[src/rtl/lfsr8.sv]
// lfsr8: 8-bit Fibonacci LFSR, x^8+x^6+x^5+x^4+1, advances only when enabled
module lfsr8 #(
  parameter logic [7:0] SEED = 8'hA5
) (
  input  logic       clk,
  input  logic       rst_n,
  input  logic       en_i,
  output logic [7:0] q_o
);
  logic [7:0] q_q;

  // shift left, feedback from taps 8,6,5,4 into bit 0
  always_ff @(posedge clk or negedge rst_n)
    if (!rst_n) q_q <= SEED;
    else if (en_i) q_q <= {q_q[6:0], q_q[7] ^ q_q[5] ^ q_q[4] ^ q_q[3]};

  assign q_o = q_q;
endmodule

[config.mk]
export PLATFORM = ihp-sg13g2
export DESIGN_NAME = lfsr8
export DESIGN_NICKNAME = d
export VERILOG_FILES = /design/src/rtl/lfsr8.sv
export SDC_FILE = /design/constraint.sdc
export NUM_CORES = 1
export LEC_CHECK = 0
export ABC_AREA = 0
export BUFFER_PORTS_ARGS = -buffer_cell sg13g2_buf_4
export CORE_AREA = 20 20 83 86
export CTS_BUF_LIST = sg13g2_buf_8
export DETAILED_ROUTE_END_ITERATION = 8
export DIE_AREA = 0 0 103 106
export HOLD_SLACK_MARGIN = 0.1
export PLACE_DENSITY = 0.36
export SYNTH_ARGS = -nofsm -noshare
export SYNTH_HDL_FRONTEND = slang
export SYNTH_SLANG_ARGS = --single-unit
[constraint.sdc]
create_clock -name clk -period 0.8 [get_ports clk]
set_input_delay 0 -clock clk [delete_from_list [all_inputs] [get_ports clk]]
set_output_delay 0 -clock clk [all_outputs]
set_load 0.005 [all_outputs]
==> metrics, run 1 <==
VDD IR max between 3 and 4 mV; largest net degree at the start of global routing 9; Vias roughly 210; PostCTS Resize Cnt 0; fraction of layout cells with a size suffix above 1 0.333; Yosys warnings 1; ant diodes 0; synth unique cells 8; max-fanout violation count 0; worst path cell trace dlygate4sd3_1, buf_4, buf_1, nor2_1, a21oi_1; vias in the first global route 240; Max-cap violations 0; RSZ-0062 raised after global routing no; Post-DP HPWL just over 800 µm; global placement routability congestion around 0.51; relative slew slack 0.958; crit-path leading delay family buffers and inverters; routed length per instance 23.5 µm; Multi-input gate area roughly 180 µm²; Metal2 WL 384 µm; Setup TNS 0 ns; Worst EP arrival approximately 0.70 ns; layout filler cell count around 270; port buffer count 10; synthesized instance count 28; CTS buffer count 3; kind of critical path in -> reg; Die ar. around 0.011 mm²; crit path capture type flop; core area 0.00377 mm²; Finish-stage setup viols 0; pre-CTS setup slack between 0.1 and 0.15 ns; TAP cells 0; flops & latches, synth 8; CTS tree built; ANT nets after route 0; routed wl Metal3 601 µm; clk sinks 8; wire length of the first global-routing pass 1680 µm; Final Worst Setup Slack 0.0980 ns; Fin Clk Skew approximately 0.00022 ns; CP peak stage delay about 0.35 ns; pwr/cell area about 1900 mW/mm²; Min-Delay Path Class in -> async; TritonRoute pass-1 iters 2; die width ~100 µm; grt total ovfl 0; post-layout util 0.222; worst skew pair latency 0.12 ns; area grow syn2layout 36.8%; FP Rows 16; DR iter-0 viols 3; H-Tree Depth 1; vias per inst between 4 and 5; CTS Buffer Depth 2; Pleak ~0.19 µW; max reg flops 8; crit path max fanout 7; Slew Viols, Final 0; Nets 47; FF+latch area between 300 and 400 µm²; actual slew at the worst max-slew pin ~0.10 ns; CTS clk-pin slew, worst paths around 0.020 ns; CP Launch Type primary input; Ports 11; Slowest-stage cell, CP dlygate4sd3_1; post-route minimum period between 0.7 and 0.8 ns; antenna violations before repair 0; Initial Utilization 0.162; Fmax 1420 MHz; Die Y roughly 110 µm; mapped cell area 611 µm²; Tot Pwr ~1600 µW; sequential area share after synthesis 0.641; WP buf/inv 3; DRC viols 0; max layer used Metal3; Tcrit/Tclk final 0.878; All-Layer GR Usage 0.0164; Critical Path RT 0.80 ns; total routed wirelength a little under 1000 µm; syn avg cell area between 20 and 25 µm²; status completed; WL Metal4 0 µm; syn_nets 31; Hold Fails Final Rpt 0; Root Buffer buf_8
-- placed cells by master (no fill, tap or decap) --
master         netlist  routed
buf_4                1      10
mux2_1               3       3
dlygate4sd3_1        0       1
dfrbpq_1             8       8
mux2_2               1       1
inv_1                4       4
nor2_1               4       4
buf_1                0       1
a21oi_1              4       4
buf_8                0       3
xnor2_1              3       3
-- timing repair --
| item | 4_1_cts | 5_1_grt |
|---|---|---|
| endpoints found under the hold margin | 1 | 0 |
| setup buffers | 0 | 0 |
| hold buffers | 1 | 0 |
-- final cells by class --
cell class / count / area share
sequential: 8 / 0.469
multi-input combinational: 15 / 0.219
timing repair buffer: 12 / 0.202
clock buffer: 3 / 0.0846
inverter: 4 / 0.0260
-- power breakdown --
part	internal [µW]	switching [µW]	total, µW
Clock	275	97.3	372
Sequential	750	81.6	832
Combinational	270	116	386
Total	1290	295	1590
-- cells in the mapped netlist (all sizes together) --
library cell	instances	area share
nor2	4	0.047
dfrbpq	8	0.64
a21oi	4	0.059
buf	1	0.024
xnor2	3	0.071
inv	4	0.036
mux2	4	0.12
-- per-layer routing --
layer / global-route usage / up-vias
Metal4: 0 / 0
Metal2: 0.0303 / 82
Metal1: - / 126
Metal3: 0.0342 / 0
Metal5: 0 / -
-- path summary, 6_finish.rpt --
kind / from / to / slack (ns) / depth (start not counted)
min reg2reg: q_o[6] / q_o[7] / 0.29 / 1
min: rst_n / q_o[1] / 0.1 / 1
max: en_i / q_o[6] / 0.1 / 5
max reg2reg: q_o[4] / q_o[0] / 0.14 / 3
max in group asynchronous: rst_n / q_o[5] / 0.68 / 1
min in group clk: q_o[6] / q_o[7] / 0.29 / 1
-- metrics by stage --
step	cells	hold WS, ns	instance area (µm²)
5_1_grt	42	0.101	836
3_3_place_gp	38	0.197	749
4_1_cts	42	0.100	836
6_report	42	0.0999	836
3_5_place_dp	38	0.207	749
2_1_floorplan	28	0.0970	611
-- cells by family (layout without fill, tap and decap cells) --
kind of cell / Yosys count / after routing / synth area share
AO/OA/AOI/OAI: 4 / 4 / 0.0593
XOR/XNOR: 3 / 3 / 0.0712
buffers and inverters: 5 / 19 / 0.0593
flip-flops: 8 / 8 / 0.641
multiplexers: 4 / 4 / 0.122
AND/OR/NAND/NOR: 4 / 4 / 0.0475
No activity file was read; power rests on OpenSTA's default activity.
==> run 2: changes to the inputs <==
REMOVE_ABC_BUFFERS = 1   (was not set)
==> run 2 against run 1 <==
Against the previous run:
- critical path type unchanged
- critical endpoint unchanged
- largest cell class unchanged
- worst setup slack got worse by 0.0040 ns
- fmax fell by 0.56%
- final area unchanged
==> metrics, run 2 (synthesized netlist as in run 1, its figures left out) <==
antenna violations before repair 0 (unchanged); crit path max fanout 7 (unchanged); DRC viols 0 (unchanged); Post-DP HPWL 804 µm (about the same); Hold Fails Final Rpt 0 (unchanged); Critical Path RT 0.80 ns (about the same); CTS tree built; status completed; global placement routability congestion 0.525 (+3.2%); CTS clk-pin slew, worst paths 0.02 ns (about the same); max reg flops 8 (unchanged); CTS buffer count 3 (unchanged); CP Launch Type primary input; clk sinks 8 (unchanged); Die Y 106 µm (unchanged); vias in the first global route 265 (+10%); Tot Pwr 1620 µW (+1.6%); largest net degree at the start of global routing 9 (unchanged); All-Layer GR Usage 0.0156 (-0.000771); postcts setup bufs 0 (unchanged); Metal2 WL 433 µm (+13%); post-route minimum period 0.706 ns (+0.00398 ns); port buffer count 10 (unchanged); wire length of the first global-routing pass 1690 µm (+0.48%); Setup TNS 0 ns (unchanged); FP Rows 16 (unchanged); Fin Clk Skew 0.000114 ns (-0.000105 ns); pwr/cell area 1930 mW/mm² (+1.6%); Multi-input gate area 183 µm² (unchanged); Ports 11 (unchanged); Tcrit/Tclk final 0.882 (+0.00497); DR iter-0 viols 20 (+17); total routed wirelength 1070 µm (+8.6%); max layer used Metal3; most frequent cells in the layout buf_4, dfrbpq_1, inv_1, nor2_1, a21oi_1; Worst EP arrival 0.70 ns (about the same); RSZ-0062 raised after global routing no; TAP cells 0 (unchanged); Max-cap violations 0 (unchanged); FF+latch area 392 µm² (unchanged); Initial Utilization 0.162 (unchanged); Fmax 1420 MHz (-0.56%); WL Metal4 0 µm (unchanged); actual slew at the worst max-slew pin 0.105 ns (+0.00117 ns); core area 0.00377 mm² (unchanged); crit path capture type flop; max-fanout violation count 0 (unchanged); routed wl Metal3 638 µm (+6.2%); most common cell after layout, fill and taps aside buf_4; layout filler cell count 272 (+1.1%); area grow syn2layout 36.8% (unchanged); TritonRoute pass-1 iters 2 (unchanged); Nets 47 (unchanged); ANT nets after route 0 (unchanged); Slew Viols, Final 0 (unchanged); die width 103 µm (unchanged); VDD IR max 7.11 mV (+97%); vias per inst 5.45 (+10%); grt total ovfl 0 (unchanged); Vias 229 (+10%); kind of critical path in -> reg; ant diodes 0 (unchanged); Min-Delay Path Class in -> async; H-Tree Depth 1 (unchanged); Finish-stage setup viols 0 (unchanged); Die ar. 0.0109 mm² (unchanged); PostCTS Resize Cnt 0 (unchanged); Root Buffer buf_8; routed length per instance 25.5 µm (+8.6%); worst skew pair latency 0.12 ns (about the same); Pleak 0.188 µW (unchanged); fraction of layout cells with a size suffix above 1 0.333 (unchanged); relative slew slack 0.958 (about the same); CTS Buffer Depth 2 (unchanged)
## run 2: repair_timing
item,in CTS,in global routing
hold endpoints to repair,1,0
endpoints found under the setup margin,0,0
hold buffers,1,0
## run 2: area by class of cell
| class | instances | area share |
|---|---|---|
| Clock buffer | 3 | 0.0846 |
| Timing Repair Buffer | 12 | 0.202 |
| Multi-Input combinational cell | 15 | 0.219 |
| Sequential cell | 8 | 0.469 |
| Inverter | 4 | 0.0260 |
## run 2: stage by stage
step	cells	util	hold WS [ns]	worst slack, ns	instance area (µm²)
detailed placement	38	0.199	0.205	0.137	749
global route	42	0.222	0.103	0.0314	836
CTS	42	0.222	0.103	0.0886	836
finish	42	0.222	0.102	0.0940	836
floorplan	27	-	0.0762	0.180	597
global placement	38	0.199	0.193	0.142	749
## run 2: worst paths after layout
kind                         from      to  slack (ns)  cells after the start
max                          en_i  q_o[6]        0.09                      5
min in group clk           q_o[1]  q_o[2]        0.29                      1
min                         rst_n  q_o[1]        0.10                      1
max in group asynchronous   rst_n  q_o[7]        0.68                      1
max reg2reg                q_o[5]  q_o[0]        0.14                      3
min reg2reg                q_o[1]  q_o[2]        0.29                      1
## run 2: power breakdown
| part | internal (µW) | switching [µW] |
|---|---|---|
| Sequential | 750 | 83.6 |
| Clock | 275 | 114 |
| Combinational | 270 | 122 |
| Total | 1290 | 320 |
## run 2: worst max-delay path: stages
cell and delay (ns):
dlygate4sd3_1 0.35, buf_4 0.11, buf_1 0.13, nor2_1 0.05, a21oi_1 0.06
## run 2: routing by layer
metal / up-vias / global-route usage
Metal4: 0 / 0
Metal5: - / 0
Metal2: 104 / 0.0280
Metal3: 0 / 0.0332
Metal1: 125 / -
==> run 3: changes to the inputs <==
CORE_AREA = 18 18 81 84   (was 20 20 83 86)
DIE_AREA = 0 0 99 102   (was 0 0 103 106)
==> run 3 against run 2 <==
Against the previous run:
- combinational power about the same
- critical path depth is the same
- utilization decreased by 1.3 points
- final area did not move
- first-iteration DRC count down 80%
- clock skew is essentially flat
- clock-buffer cell count did not move
- global-route usage up 0.14 points
- flip-flop and latch count unchanged
- worst setup slack worse by 0.00072 ns
- via count down 3.9%
- highest routed layer unchanged
==> metrics, run 3 (synthesized netlist as in run 1, its figures left out) <==
routed length per instance 24.6 µm (-3.5%); RSZ-0062 raised after global routing no; Fmax 1420 MHz (-0.10%); crit path max fanout 7 (unchanged); Min-Delay Path Class in -> async; global placement routability congestion 0.487 (-7.2%); crit-path leading delay family buffers and inverters; antenna violations before repair 0 (unchanged); H-Tree Depth 1 (unchanged); wire length of the first global-routing pass 1740 µm (+3.0%); FP Rows 17 (+1); Worst EP arrival 0.70 ns (about the same); Setup TNS 0 ns (unchanged); Slew Viols, Final 0 (unchanged); PostCTS Resize Cnt 0 (unchanged); max-fanout violation count 0 (unchanged); CTS clk-pin slew, worst paths 0.02 ns (about the same); Die Y 102 µm (-3.8%); post-layout util 0.209 (-0.0130); area grow syn2layout 36.8% (unchanged); die width 99 µm (-3.9%); CP Launch Type primary input; DR iter-0 viols 4 (-80%); largest net degree at the start of global routing 9 (unchanged); ant diodes 0 (unchanged); CTS buffer count 3 (unchanged); postcts setup bufs 0 (unchanged); Initial Utilization 0.152 (-0.00953); worst path cell trace dlygate4sd3_1, buf_4, buf_1, nor2_1, a21oi_1; most frequent cells in the layout buf_4, dfrbpq_1, inv_1, nor2_1, a21oi_1; Die ar. 0.0101 mm² (-7.5%); Tcrit/Tclk final 0.883 (+0.000895); relative slew slack 0.961 (+0.00285); Pleak 0.203 µW (+7.8%); Hold Fails Final Rpt 0 (unchanged); actual slew at the worst max-slew pin 0.0982 ns (-0.00714 ns); Nets 47 (unchanged); Slowest-stage cell, CP dlygate4sd3_1; vias in the first global route 256 (-3.4%); max reg flops 8 (unchanged); pwr/cell area 1920 mW/mm² (-0.55%); total routed wirelength 1030 µm (-3.5%); Fin Clk Skew 0.000125 ns (+0.0000115 ns); VDD IR max 7.07 mV (-0.63%); most common cell after layout, fill and taps aside buf_4; TAP cells 0 (unchanged); grt total ovfl 0 (unchanged); Max-cap violations 0 (unchanged); port buffer count 10 (unchanged); ANT nets after route 0 (unchanged); fraction of layout cells with a size suffix above 1 0.333 (unchanged); Ports 11 (unchanged); kind of critical path in -> reg; DRC viols 0 (unchanged); status completed; clk sinks 8 (unchanged); core area 0.00401 mm² (+6.2%); crit path capture type flop; worst skew pair latency 0.12 ns (about the same); Multi-input gate area 183 µm² (unchanged); Finish-stage setup viols 0 (unchanged); layout filler cell count 289 (+6.3%); Vias 220 (-3.9%); Root Buffer buf_8; CP peak stage delay 0.35 ns (about the same); vias per inst 5.24 (-3.9%); CTS tree built; post-route minimum period 0.707 ns (+0.000716 ns); TritonRoute pass-1 iters 3 (+1); Post-DP HPWL 822 µm (+2.2%); CTS Buffer Depth 2 (unchanged); WP buf/inv 3 (unchanged); Critical Path RT 0.80 ns (about the same); FF+latch area 392 µm² (unchanged); All-Layer GR Usage 0.0170 (+0.00139)
## run 3: final timing paths
| path | start | end | slack (ns) | cells after the start |
|---|---|---|---|---|
| max | en_i | q_o[6] | 0.09 | 5 |
| min | rst_n | q_o[2] | 0.10 | 1 |
| max reg2reg | q_o[4] | q_o[0] | 0.14 | 3 |
| min reg2reg | q_o[6] | q_o[7] | 0.29 | 1 |
| max in group asynchronous | rst_n | q_o[5] | 0.68 | 1 |
| min in group clk | q_o[6] | q_o[7] | 0.29 | 1 |
## run 3: stage by stage
stage          instance area (µm²)  hold slack (ns)  setup WS, ns  total power, µW  cells
2_1_floorplan                  597           0.0762         0.180              993     27
3_3_place_gp                   749            0.196         0.137             1250     38
3_5_place_dp                   749            0.208         0.127             1250     38
4_1_cts                        836            0.102        0.0931             1630     42
5_1_grt                        836            0.102        0.0280             1700     42
6_report                       836            0.102        0.0933             1610     42
## run 3: worst reg2reg max path, stage delays in order (launching register included)
cell	delay, ns
dfrbpq_1	0.21
xnor2_1	0.12
xnor2_1	0.11
mux2_1	0.10
## run 3: area by class of cell
cell class / instances / share of cell area
Sequential cell: 8 / 0.469
Multi-Input combinational cell: 15 / 0.219
Timing Repair Buffer: 12 / 0.202
Clock buffer: 3 / 0.0846
Inverter: 4 / 0.0260
## run 3: repair_timing
| item | CTS | global route |
|---|---|---|
| endpoints found under the setup margin | 0 | 0 |
| hold buffers | 1 | 0 |
| hold endpoints to repair | 1 | 0 |
## run 3: layer usage
metal,share of wire,track usage,up-vias,wire (µm)
Metal5,0,0,-,0
Metal4,0,0,0,0
Metal3,0.62,0.0364,0,643
Metal2,0.38,0.0306,94,391
Metal1,-,-,126,-
## run 3: power by group
group / total (µW) / internal, µW / switching [µW]
Combinational: 393 / 270 / 123
Clock: 378 / 275 / 103
Sequential: 835 / 750 / 85.3
Total: 1610 / 1290 / 312
